`config.mk`:
```
export PLATFORM = ihp-sg13g2
export DESIGN_NAME = pwm_duty_meter
export DESIGN_NICKNAME = d
export VERILOG_FILES = /design/src/rtl/pwm_duty_meter.sv
export SDC_FILE = /design/constraint.sdc
export NUM_CORES = 1
export LEC_CHECK = 0
export ABC_AREA = 1
export BUFFER_PORTS_ARGS = -buffer_cell sg13g2_buf_2
export CORE_ASPECT_RATIO = 2
export CORE_MARGIN = 20
export CORE_UTILIZATION = 40
export DETAILED_ROUTE_END_ITERATION = 12
export GPL_ROUTABILITY_DRIVEN = 0
export SLEW_MARGIN = 5
export SYNTH_ARGS = -nofsm -noshare
export SYNTH_HDL_FRONTEND = slang
export SYNTH_SLANG_ARGS = --single-unit
export TNS_END_PERCENT = 1
```
`constraint.sdc`:
```
create_clock -name clk_i -period 2.8 [get_ports clk_i]
set_clock_uncertainty 0.15 [all_clocks]
set_input_delay 0.28 -clock clk_i [delete_from_list [all_inputs] [get_ports clk_i]]
set_output_delay 0.28 -clock clk_i [all_outputs]
set_load 0.05 [all_outputs]
```
`src/rtl/pwm_duty_meter.sv`:
```
// PWM duty-cycle meter: measures rise-to-rise period and high time, divides to whole percent and
// drives three 7-segment digits. Define PWM_METER_ROUND_EN for round-to-nearest instead of floor.
module pwm_duty_meter #(
  parameter int unsigned CNT_W   = 16,
  parameter int unsigned TIMEOUT = 65535
) (
  input  logic       clk_i,
  input  logic       rst_i,
  input  logic       pwm_in_i,
  output logic [6:0] duty_o,
  output logic       duty_valid_o,
  output logic       overrun_o,
  output logic [6:0] hex0_o,
  output logic [6:0] hex1_o,
  output logic [6:0] hex2_o
);

  localparam int unsigned NumW  = CNT_W + 7;
  localparam int unsigned StepW = $clog2(NumW);
  localparam logic [6:0]  Blank = 7'b1111111;

  typedef enum logic [1:0] {StIdle, StMeasure, StDivide} state_e;

  state_e             state_q;
  logic [2:0]         sync_q;
  logic               rise_q;
  logic [CNT_W-1:0]   per_q, hi_q;
  logic [CNT_W-1:0]   per_inc, hi_inc;
  logic [NumW-1:0]    div_num_q;
  logic [CNT_W-1:0]   div_rem_q, div_den_q;
  logic [StepW-1:0]   div_cnt_q;
  logic [6:0]         duty_q;
  logic               duty_valid_q, overrun_q;
  logic [6:0]         hex0_q, hex1_q, hex2_q;

  // sync_q[1:0] is the two-flop synchronizer; sync_q[2] is aligned with rise_q
  always_ff @(posedge clk_i) begin
    if (rst_i) begin
      sync_q <= '0;
      rise_q <= 1'b0;
    end else begin
      sync_q <= {sync_q[1:0], pwm_in_i};
      rise_q <= sync_q[1] & ~sync_q[2];
    end
  end

  assign per_inc = (per_q == '1) ? per_q : per_q + 1'b1;
  assign hi_inc  = (hi_q == '1 || !sync_q[2]) ? hi_q : hi_q + 1'b1;

  logic [NumW-1:0]  num_init;
  logic [CNT_W:0]   rem_shift;
  logic [CNT_W-1:0] rem_diff, rem_next;
  logic             q_bit;
  logic [NumW-1:0]  quo_next;
  logic [6:0]       duty_div;

  always_comb begin
`ifdef PWM_METER_ROUND_EN
    num_init = NumW'(hi_q) * NumW'(100) + NumW'(per_q >> 1);
`else
    num_init = NumW'(hi_q) * NumW'(100);
`endif
    rem_shift = {div_rem_q, div_num_q[NumW-1]};
    q_bit     = rem_shift >= {1'b0, div_den_q};
    // True difference is below the divisor, so CNT_W-bit wraparound is exact
    rem_diff  = rem_shift[CNT_W-1:0] - div_den_q;
    rem_next  = q_bit ? rem_diff : rem_shift[CNT_W-1:0];
    quo_next  = {div_num_q[NumW-2:0], q_bit};
    duty_div  = (quo_next > NumW'(100)) ? 7'd100 : quo_next[6:0];
  end

  always_ff @(posedge clk_i) begin
    if (rst_i) begin
      state_q      <= StIdle;
      per_q        <= '0;
      hi_q         <= '0;
      div_num_q    <= '0;
      div_rem_q    <= '0;
      div_den_q    <= '0;
      div_cnt_q    <= '0;
      duty_q       <= '0;
      duty_valid_q <= 1'b0;
      overrun_q    <= 1'b0;
    end else begin
      duty_valid_q <= 1'b0;
      unique case (state_q)
        StIdle: begin
          per_q <= '0;
          hi_q  <= '0;
          if (rise_q) begin
            per_q   <= CNT_W'(1);
            hi_q    <= CNT_W'(1);
            state_q <= StMeasure;
          end
        end
        StMeasure: begin
          if (rise_q) begin
            div_num_q <= num_init;
            div_rem_q <= '0;
            div_den_q <= per_q;
            div_cnt_q <= '0;
            per_q     <= CNT_W'(1);
            hi_q      <= CNT_W'(1);
            state_q   <= StDivide;
          end else if (per_q >= CNT_W'(TIMEOUT)) begin
            duty_q       <= sync_q[2] ? 7'd100 : 7'd0;
            duty_valid_q <= 1'b1;
            per_q        <= '0;
            hi_q         <= '0;
            state_q      <= StIdle;
          end else begin
            per_q <= per_inc;
            hi_q  <= hi_inc;
          end
        end
        StDivide: begin
          div_num_q <= quo_next;
          div_rem_q <= rem_next;
          div_cnt_q <= div_cnt_q + 1'b1;
          // A rise here ends a period we cannot divide; keep measuring the next one
          if (rise_q) begin
            overrun_q <= 1'b1;
            per_q     <= CNT_W'(1);
            hi_q      <= CNT_W'(1);
          end else begin
            per_q <= per_inc;
            hi_q  <= hi_inc;
          end
          if (div_cnt_q == StepW'(NumW - 1)) begin
            duty_q       <= duty_div;
            duty_valid_q <= 1'b1;
            state_q      <= StMeasure;
          end
        end
        default: state_q <= StIdle;
      endcase
    end
  end

  function automatic logic [6:0] seg(input logic [3:0] d);
    unique case (d)
      4'd0:    seg = 7'b1000000;
      4'd1:    seg = 7'b1111001;
      4'd2:    seg = 7'b0100100;
      4'd3:    seg = 7'b0110000;
      4'd4:    seg = 7'b0011001;
      4'd5:    seg = 7'b0010010;
      4'd6:    seg = 7'b0000010;
      4'd7:    seg = 7'b1111000;
      4'd8:    seg = 7'b0000000;
      4'd9:    seg = 7'b0010000;
      default: seg = Blank;
    endcase
  endfunction

  logic [3:0] ones, tens;
  always_comb begin
    ones = 4'(duty_q % 7'd10);
    tens = 4'((duty_q / 7'd10) % 7'd10);
  end

  always_ff @(posedge clk_i) begin
    if (rst_i) begin
      hex0_q <= 7'b1000000;
      hex1_q <= Blank;
      hex2_q <= Blank;
    end else begin
      hex0_q <= seg(ones);
      hex1_q <= (duty_q >= 7'd10) ? seg(tens) : Blank;
      hex2_q <= (duty_q == 7'd100) ? seg(4'd1) : Blank;
    end
  end

  assign duty_o       = duty_q;
  assign duty_valid_o = duty_valid_q;
  assign overrun_o    = overrun_q;
  assign hex0_o       = hex0_q;
  assign hex1_o       = hex1_q;
  assign hex2_o       = hex2_q;

endmodule

```
==> flow_summary.toml, run 1 <==
[outcome]
outcome = "complete, but fails checks"
failed_checks = "fanout limit"

[grt]
grt_usage_pct = 6.88
grt_pass1_wl_um = 42500
grt_pass1_vias = 6537
antenna_violations_before_repair = 0
grt_max_degree = 17
grt_overflow = 0

[clocking]
clock_latency_ns = 0.37
clock_tree.htree_level_count = 5
clock_tree.root_cell = "sg13g2_buf_8"
number_of_clock_sinks = 122
path_clk_slew_ns = 0.02
tritoncts = "done"
tritoncts.num_buffers = 49
cts.path.max_buffers = 3

[worst_hold_path]
whs_path_depth = 1
min_path_type = "register to register"
timing.hold.worst_endpoint = "sync_q[1]"
hold_path_startpoint = "sync_q[0]"

[setup_path]
r2r_setup_slack_ns = 0.23
setup.worst_path.start_class = "register"
crit_type = "register to register"
crit_fanout = 8
end_kind = "register"
slowest_cp_cell = "sg13g2_dfrbpq_1"
critPathArrivalTime_ns = 2.66
r2r_cells = 34
reg2reg_to = "duty_o[0]"
crit_required_ns = 2.89
path_common_cell = "sg13g2_inv_2"
crit_start = "per_q[2]"
timing.rr.start = "per_q[2]"
critPathMaxStageDelay_ns = 0.22

[timing]
grt_setup_unrepaired = "yes"
timing.final.hold_violations = 0
fanout_violations = 1
report.final.slew_viol_count = 0
worst_pin_slew_ns = 0.339
max-slew-margin-rel_pct = 86.5
fin_crit_sh_pct = 91.7
timing.fmax_ghz = 0.389
min_period_ns = 2.57
final-setup-viol-count = 0

[cells_and_area]
number_of_standard_cells_in_the_final_layout_excluding_fillers = 1281
finalNetCount = 1280
syn2layout_area_growth_pct = 17.3
antenna_cells_inserted = 0
post-route-util_pct = 47.7
fin_area_um2 = 16900
layout-drive-gt1-share_pct = 11.7

[die]
starting_density_of_the_core_pct = 40.7
die_y_um = 309
placementRows = 70
num_io_pins = 33
n_tap_cell = 0
die_x_um = 174
coreArea_um2 = 35400
dieArea_um2 = 53800

[logic_synthesis]
yosysUniqueCellTypes = 33
netlist_area_um2 = 14400
seq_area_frac_synth_pct = 41.4
post_synth_inst_count = 1073
count_of_yosys_warnings_during_synthesis = 1
syn-mean-instance-area_um2 = 13.4
ys_seq_elements = 122

[power_and_ir_drop]
power_density_nw_per_um2 = 288
fin_total_pwr_mw = 4.87
vdd.ir_drop.worst_v = 0.00433
leakage_nw = 1220

[place]
io_buffers = 27
placed_cells_incl_taps = 1218
dp.final_hpwl_um = 20900
placed_cell_area_um2 = 15300

[flow_run]
drv.max_cap_violation_count = 0

[route]
antenna_violating_nets_remaining = 0
post_drt_wl_per_cell_um = 20.9
routed-via-count = 7185
detail_route.first_pass.iterations = 5
post_drt_via_cell_ratio = 5.61
routed-wl-metal3_um = 8060
drt_wl_total_um = 26700
routedLengthmetal2_um = 17300
wl_metal4_um = 1390
detail_route.drc_violations = 0
dr.max_layer_used = "Metal4"
dr.first_iter.drc_count = 393
## cell usage in the layout, fill, tap and decap left out, types with 6 or more instances in the layout
master           netlist  layout
sg13g2_o21ai_1        84      84
sg13g2_a21oi_1       122     122
sg13g2_nand2_1       205     204
sg13g2_nor2b_1        11      11
sg13g2_buf_1          41      47
sg13g2_buf_8          13      34
sg13g2_nor2_2         11      11
sg13g2_xnor2_1        49      49
sg13g2_nor3_1         21      20
sg13g2_a21o_1         14      13
sg13g2_inv_1         109     114
sg13g2_xor2_1         12      12
sg13g2_nand3_1        50      50
sg13g2_buf_2           2      36
sg13g2_nand2_2        18      19
sg13g2_nor2_1         89      89
sg13g2_nand4_1         8       8
sg13g2_tiehi           1     127
sg13g2_dfrbpq_1      122     121
sg13g2_nor4_1          6       6
sg13g2_a221oi_1       17      17
sg13g2_nand2b_1       22      22
sg13g2_buf_16          1      16
sg13g2_inv_2          21      22
## power breakdown
part	internal [mW]	switching (mW)
combinational	0.0288	0.0838
sequential	2.35	0.00507
clock	1.70	0.695
total	4.08	0.784
## logic make-up after synthesis
family,Yosys count,synth area share (%)
XOR/XNOR,61,6.14
AO/OA/AOI/OAI,242,16.4
buffers and inverters,196,10.7
other,1,0.0503
AND/OR/NAND/NOR,451,25.3
flip-flops,122,41.4
## synthesized netlist by cell type
library cell | n | area share, %
sg13g2_buf_16 | 1 | 0.31
sg13g2_inv_4 | 2 | 0.15
sg13g2_xnor2_1 | 49 | 4.9
sg13g2_nand3b_1 | 3 | 0.26
sg13g2_nor2_1 | 89 | 4.5
sg13g2_buf_8 | 13 | 2.1
sg13g2_nor2_2 | 11 | 0.83
sg13g2_inv_2 | 21 | 1.1
sg13g2_and3_1 | 1 | 0.088
sg13g2_buf_2 | 2 | 0.13
sg13g2_xor2_1 | 12 | 1.2
sg13g2_tiehi | 1 | 0.050
sg13g2_a21o_1 | 14 | 1.2
sg13g2_nand2b_1 | 22 | 1.4
sg13g2_or2_1 | 4 | 0.25
sg13g2_a21oi_2 | 3 | 0.30
sg13g2_o21ai_1 | 84 | 5.3
sg13g2_a221oi_1 | 17 | 1.7
sg13g2_a21oi_1 | 122 | 7.7
sg13g2_buf_4 | 5 | 0.50
sg13g2_buf_1 | 41 | 2.1
sg13g2_nor4_1 | 6 | 0.45
sg13g2_inv_8 | 2 | 0.25
sg13g2_and2_1 | 2 | 0.13
sg13g2_inv_1 | 109 | 4.1
sg13g2_nand3_1 | 50 | 3.1
sg13g2_nand4_1 | 8 | 0.60
sg13g2_dfrbpq_1 | 122 | 41
sg13g2_nor2b_1 | 11 | 0.69
sg13g2_nand2_1 | 205 | 10
sg13g2_nand2_2 | 18 | 1.4
sg13g2_a22oi_1 | 2 | 0.15
sg13g2_nor3_1 | 21 | 1.3
## layout make-up
type,instances,area [um^2]
fill,2221,18500
multi-input combinational,754,6910
sequential,122,5980
clock buffer,49,1500
tie,127,922
inverter,134,806
timing repair buffer,89,769
clock inverter,6,32.7
## metrics by stage
step	hold WS [ns]	setup slack [ns]	TNS, ns
after global placement	0.0990	0.221	0
after detailed placement	0.104	0.167	0
after global routing	0.121	-0.0120	-0.0313
final	0.111	0.232	0
after floorplan	0.0949	0.374	0
after CTS	0.114	0.154	0
## per-layer routing
| layer | up-vias | GRT usage (%) |
|---|---|---|
| Metal5 | - | 0 |
| Metal4 | 0 | 0.263 |
| Metal2 | 3164 | 22.0 |
| Metal3 | 166 | 7.28 |
| Metal1 | 3855 | - |
## critical path: cells and delay by family, from the launching register on
kind                   cells  cell delay [ns]
AOI/OAI and AO/OA          1             0.07
buffers and inverters     16             0.77
DFF                        1             0.22
and+or+nand+nor           17             1.22
## worst max path at each step
stage / endpoint / slack [ns]
after floorplan: hex0_o[3] / 0.37
after global placement: div_num_q[22] / 0.22
after detailed placement: hi_q[4] / 0.17
after CTS: hi_q[4] / 0.15
after global routing: div_rem_q[4] / -0.01
final: duty_o[0] / 0.23
## what timing repair did
action,4_1_cts,5_1_grt
hold buffers,3,0
gates resized for setup,0,11
setup buffers,0,5
endpoints found under the hold margin,5,0
setup endpoints to repair,0,47
## sequential cells by signal, summed over array words and instances, names as in the netlist, 7 cells and up
signal,flops
hi_q,16
duty_o,7
div_den_q,16
per_q,16
div_rem_q,16
hex0_o,7
div_num_q,23
hex1_o,7
No activity file was read; power rests on OpenSTA's default activity.
==> inputs of run 2 (changes only) <==
Settings changed: CORE_UTILIZATION 40 to 45, HOLD_SLACK_MARGIN from default to 0.06.
Clock period 2.8 ns to 2.1 ns, I/O delays scaled along.
==> flow_summary.toml, run 2 (same netlist as run 1, synthesis figures left out) <==
[clocking]
tritoncts = "done"
clock_tree.htree_level_count = 5
cts.path.max_buffers = 3
clock_tree.root_cell = "sg13g2_buf_8"
clock_latency_ns = 0.37
number_of_clock_sinks = 122
tritoncts.num_buffers = 49
path_clk_slew_ns = 0.02

[worst_hold_path]
min_path_type = "register to register"
timing.hold.worst_endpoint = "sync_q[1]"
whs_path_depth = 1
hold_path_startpoint = "sync_q[0]"

[setup_path]
slowest_cp_cell = "sg13g2_dfrbpq_2"
timing.rr.start = "div_den_q[1]"
r2r_setup_slack_ns = -0.43
timing.critical_path.buf_inv = 14
crit_start = "div_den_q[1]"
critPathMaxStageDelay_ns = 0.19
critPathArrivalTime_ns = 2.62
kind_of_cell_with_the_highest_combined_delay_on_the_critical_path = "buffers and inverters"
crit_type = "register to register"
crit_fanout = 2
setup.worst_path.start_class = "register"
path_common_cell = "sg13g2_buf_1"
crit_required_ns = 2.19
end_kind = "register"
reg2reg_to = "div_rem_q[7]"
r2r_cells = 28

[timing]
min_period_ns = 2.53
report.final.slew_viol_count = 0
fin_crit_sh_pct = 120
final-setup-viol-count = 66
max-slew-margin-rel_pct = 83.9
worst_hold_slack_ns = 0.110
fanout_violations = 1
grt_setup_unrepaired = "yes"
post-route-worst-setup-slack_ns = -0.430
fin_tns_setup_ns = -13.35
timing.final.hold_violations = 0
timing.fmax_ghz = 0.395
worst_pin_slew_ns = 0.404

[route]
post_drt_wl_per_cell_um = 19.2
wl_metal4_um = 1730
antenna_violating_nets_remaining = 0
post_drt_via_cell_ratio = 5.29
detail_route.drc_violations = 0
routedLengthmetal2_um = 18200
routed-via-count = 7877
drt_wl_total_um = 28500
dr.first_iter.drc_count = 448
detail_route.first_pass.iterations = 4
routed-wl-metal3_um = 8640

[flow_run]
drv.max_cap_violation_count = 0

[cells_and_area]
finalNetCount = 1487
layout-drive-gt1-share_pct = 13.5
syn2layout_area_growth_pct = 29.8
layout_common_cells = "246 x sg13g2_buf_1, 196 x sg13g2_nand2_1, 127 x sg13g2_tiehi"
antenna_cells_inserted = 0
final_common_cell = "sg13g2_buf_1"
largest_register_ffs = 23
largest_register = "div_num_q"
layout.filler_cells = 1812

[power_and_ir_drop]
vdd.ir_drop.worst_v = 0.00862
power_density_nw_per_um2 = 348
leakage_nw = 883

[place]
io_buffers = 27
dp.final_hpwl_um = 21500

[die]
die_y_um = 293
starting_density_of_the_core_pct = 45.8
dieArea_um2 = 48800
num_io_pins = 33
n_tap_cell = 0
coreArea_um2 = 31500
die_x_um = 167
placementRows = 66

[grt]
grt_pass1_wl_um = 46900
antenna_violations_before_repair = 0
grt_overflow = 0
grt_pass1_vias = 7562
grt_max_degree = 17
grt_usage_pct = 8.24

[outcome]
failed_checks = "fanout limit, setup timing"
outcome = "complete, but fails checks"
==> run 2: worst max-delay path by stage <==
stage | to | cells after the start
6_report | div_rem_q[7] | 28
5_1_grt | div_rem_q[13] | 27
4_1_cts | div_rem_q[9] | 24
3_5_place_dp | div_rem_q[8] | 24
3_3_place_gp | per_q[0] | 32
2_1_floorplan | hex0_o[3] | 28
==> run 2: final cells by class <==
cell class,count,area [um^2],share of cell area (%)
Multi-Input combinational cell,754,7030,37.5
Clock inverter,6,32.7,0.174
Timing Repair Buffer,296,2420,12.9
Sequential cell,122,6000,32.0
Tie cell,127,922,4.92
Clock buffer,50,1510,8.07
Inverter,134,816,4.36
==> run 2: worst register-to-register path, delay by kind of cell, from the launching register on <==
kind,cells,stage delay (ns)
buffers and inverters,14,0.98
AO/OA/AOI/OAI,6,0.50
AND/OR/NAND/NOR,6,0.37
XOR/XNOR,2,0.21
flip-flops,1,0.19
==> run 2: report_power, final <==
group / switching [mW] / internal, mW
registers: 0.00597 / 3.14
logic: 0.123 / 0.0640
clock network: 0.916 / 2.27
total: 1.05 / 5.47
==> run 2: metal layers <==
metal,part of all wire [%],vias to the layer above,GRT usage (%)
Metal3,30,241,9.02
Metal2,64,3367,25.8
Metal4,6.1,0,0.373
Metal1,-,4269,-
Metal5,0,-,0
==> run 2: metrics by stage <==
stage | utilization (%) | power, mW | instance area (um^2) | std cells | worst slack [ns]
after floorplan | - | 3.30 | 15400 | 1199 | -0.164
after global placement | 52.3 | 3.32 | 16500 | 1370 | -0.319
after detailed placement | 52.3 | 3.32 | 16500 | 1370 | -0.319
after CTS | 59.1 | 6.54 | 18600 | 1490 | -0.297
after global routing | 59.5 | 6.70 | 18700 | 1489 | -0.575
final | 59.5 | 6.52 | 18700 | 1489 | -0.430
==> run 2: repair_timing <==
action	4_1_cts	5_1_grt
setup buffers	62	6
endpoints found under the setup margin	69	77
endpoints found under the hold margin	23	0
hold buffers	3	0
resized for setup	28	24
pin swaps	14	20
cloned	0	0
==> inputs of run 3 (changes only) <==
Settings changed: ABC_AREA 1 to default, SKIP_CTS_REPAIR_TIMING from default to 1.
==> flow_summary.toml, run 3 <==
[die]
die_y_um = 309
num_io_pins = 33
n_tap_cell = 0
die_x_um = 174
coreArea_um2 = 35400
dieArea_um2 = 53900
starting_density_of_the_core_pct = 45.9
placementRows = 70

[clocking]
tritoncts.num_buffers = 49
cts.path.max_buffers = 3
tritoncts = "done"
clock_latency_ns = 0.38
clock_tree.htree_level_count = 5
number_of_clock_sinks = 122
clock_tree.root_cell = "sg13g2_buf_8"
path_clk_slew_ns = 0.03

[cells_and_area]
post-route-util_pct = 56.5
layout-drive-gt1-share_pct = 10.2
antenna_cells_inserted = 0
fin_area_um2 = 20000
layout_common_cells = "182 x sg13g2_buf_1, 181 x sg13g2_nand2_1, 127 x sg13g2_tiehi"
syn2layout_area_growth_pct = 23.1
finalNetCount = 1549
final_common_cell = "sg13g2_buf_1"
largest_register_ffs = 23
largest_register = "div_num_q"

[logic_synthesis]
primary_ff_master_synth = "sg13g2_dfrbpq_1"
most_instantiated_library_cell_after_synthesis = "sg13g2_nand2_1"
seq_area_frac_synth_pct = 36.8
post_synth_inst_count = 1226
yosys-top-cells-count = "181 x sg13g2_nand2_1, 125 x sg13g2_nor2_1, 123 x sg13g2_o21ai_1"
yosys.area.top_type_share_pct = 36.8
netlist_area_um2 = 16300
ys_seq_elements = 122
synth_top_cells_by_area = "sg13g2_dfrbpq_1 37%, sg13g2_nand2_1 8.1%, sg13g2_o21ai_1 6.9%"
count_of_yosys_warnings_during_synthesis = 1
yosysUniqueCellTypes = 35
synth_top_cell_by_area = "sg13g2_dfrbpq_1"
syn-mean-instance-area_um2 = 13.3

[route]
routed-via-count = 8846
detail_route.first_pass.iterations = 5
antenna_violating_nets_remaining = 0
post_drt_via_cell_ratio = 5.70
wl_metal4_um = 1670
dr.first_iter.drc_count = 475
post_drt_wl_per_cell_um = 20.4
routedLengthmetal2_um = 20000
routed-wl-metal3_um = 9980
detail_route.drc_violations = 0
drt_wl_total_um = 31600

[outcome]
outcome = "complete, but fails checks"
failed_checks = "fanout limit"

[grt]
grt_usage_pct = 7.98
grt_pass1_vias = 8182
grt_overflow = 0
grt_max_degree = 17
grt_pass1_wl_um = 50700
antenna_violations_before_repair = 0

[timing]
final-setup-viol-count = 0
post-route-worst-setup-slack_ns = 0.0545
max-slew-margin-rel_pct = 85.4
grt_setup_unrepaired = "yes"
fin_crit_sh_pct = 97.4
fanout_violations = 1
report.final.slew_viol_count = 0
timing.fmax_ghz = 0.489
timing.final.hold_violations = 0
min_period_ns = 2.05
worst_pin_slew_ns = 0.365

[worst_hold_path]
min_path_type = "register to register"

[power_and_ir_drop]
power_density_nw_per_um2 = 321
vdd.ir_drop.worst_v = 0.0144
leakage_nw = 1050

[place]
placed_cell_area_um2 = 18200
dp_worst_setup_slack_ns = -0.0213
dp.final_hpwl_um = 24900
io_buffers = 27

[setup_path]
setup.worst_path.start_class = "register"
crit_required_ns = 2.19
critPathArrivalTime_ns = 2.14
crit_fanout = 8
crit_type = "register to register"
end_kind = "register"

[flow_run]
drv.max_cap_violation_count = 0
[run 3: changes by cell type in the layout (fill, tap and decap cells not counted), sizes merged, moves of 25 or more]
| cell | change |
|---|---|
| nor3 | +28 |
| nand2b | +25 |
| nor2b | +29 |
| o21ai | +39 |
| nor2 | +25 |
| nand2 | -41 |
| inv | -88 |
| buf | -42 |
[run 3: per-layer routing]
layer	track usage [%]	vias to the layer above	share of wire (%)
Metal5	0	-	0
Metal4	0.186	0	5.3
Metal3	8.94	260	32
Metal2	24.9	3848	63
Metal1	-	4738	-
[run 3: power by group]
| group | internal, mW | switching [mW] |
|---|---|---|
| logic | 0.0188 | 0.0740 |
| clock network | 2.27 | 0.928 |
| registers | 3.13 | 0.00309 |
[run 3: layout make-up]
cell class                      instances  area, um^2
Clock buffer                           50        1510
Clock inverter                          6        32.7
Inverter                               46         250
Timing Repair Buffer                  253        2160
Sequential cell                       122        6000
Tie cell                              127         922
Multi-Input combinational cell        947        9130
Fill cell                            2113       15400
[run 3: cell families after synthesis]
group,count (synthesis),synth area share (%)
and+or+nand+nor,549,28.2
xor gates and xnor gates,97,8.66
DFF,122,36.8
other,1,0.0446
muxes,5,0.558
buffers and inverters,156,7.73
AOI/OAI and AO/OA,296,18.0
[run 3: worst paths after layout]
check                     from           end  slack, ns  depth (start not counted)
setup reg to reg  div_den_q[1]  div_rem_q[3]       0.05                         14
hold / removal       sync_q[0]     sync_q[1]       0.11                          1
hold reg to reg      sync_q[0]     sync_q[1]       0.11                          1
setup / recovery  div_den_q[1]  div_rem_q[3]       0.05                         14
[run 3: worst max-delay path: stages (launching register included)]
cell,delay (ns)
sg13g2_dfrbpq_1,0.19
sg13g2_nand2b_1,0.12
sg13g2_a221oi_1,0.20
sg13g2_nor4_1,0.09
sg13g2_a221oi_1,0.14
sg13g2_buf_2,0.14
sg13g2_o21ai_1,0.10
sg13g2_a221oi_1,0.15
sg13g2_nor4_2,0.10
sg13g2_a21oi_2,0.09
sg13g2_buf_8,0.10
sg13g2_buf_8,0.08
sg13g2_nand2_1,0.05
sg13g2_xor2_1,0.10
sg13g2_o21ai_1,0.10
[run 3: per-stage QoR]
stage	instances	TNS [ns]	hold WS [ns]	power, mW
floorplan	1352	-0.0752	0.0964	3.23
global placement	1485	-0.0989	0.102	3.24
detailed placement	1485	-0.0894	0.104	3.24
CTS	1541	-0.145	-0.180	6.45
global route	1551	-1.79	0.129	6.60
finish	1551	0	0.108	6.42
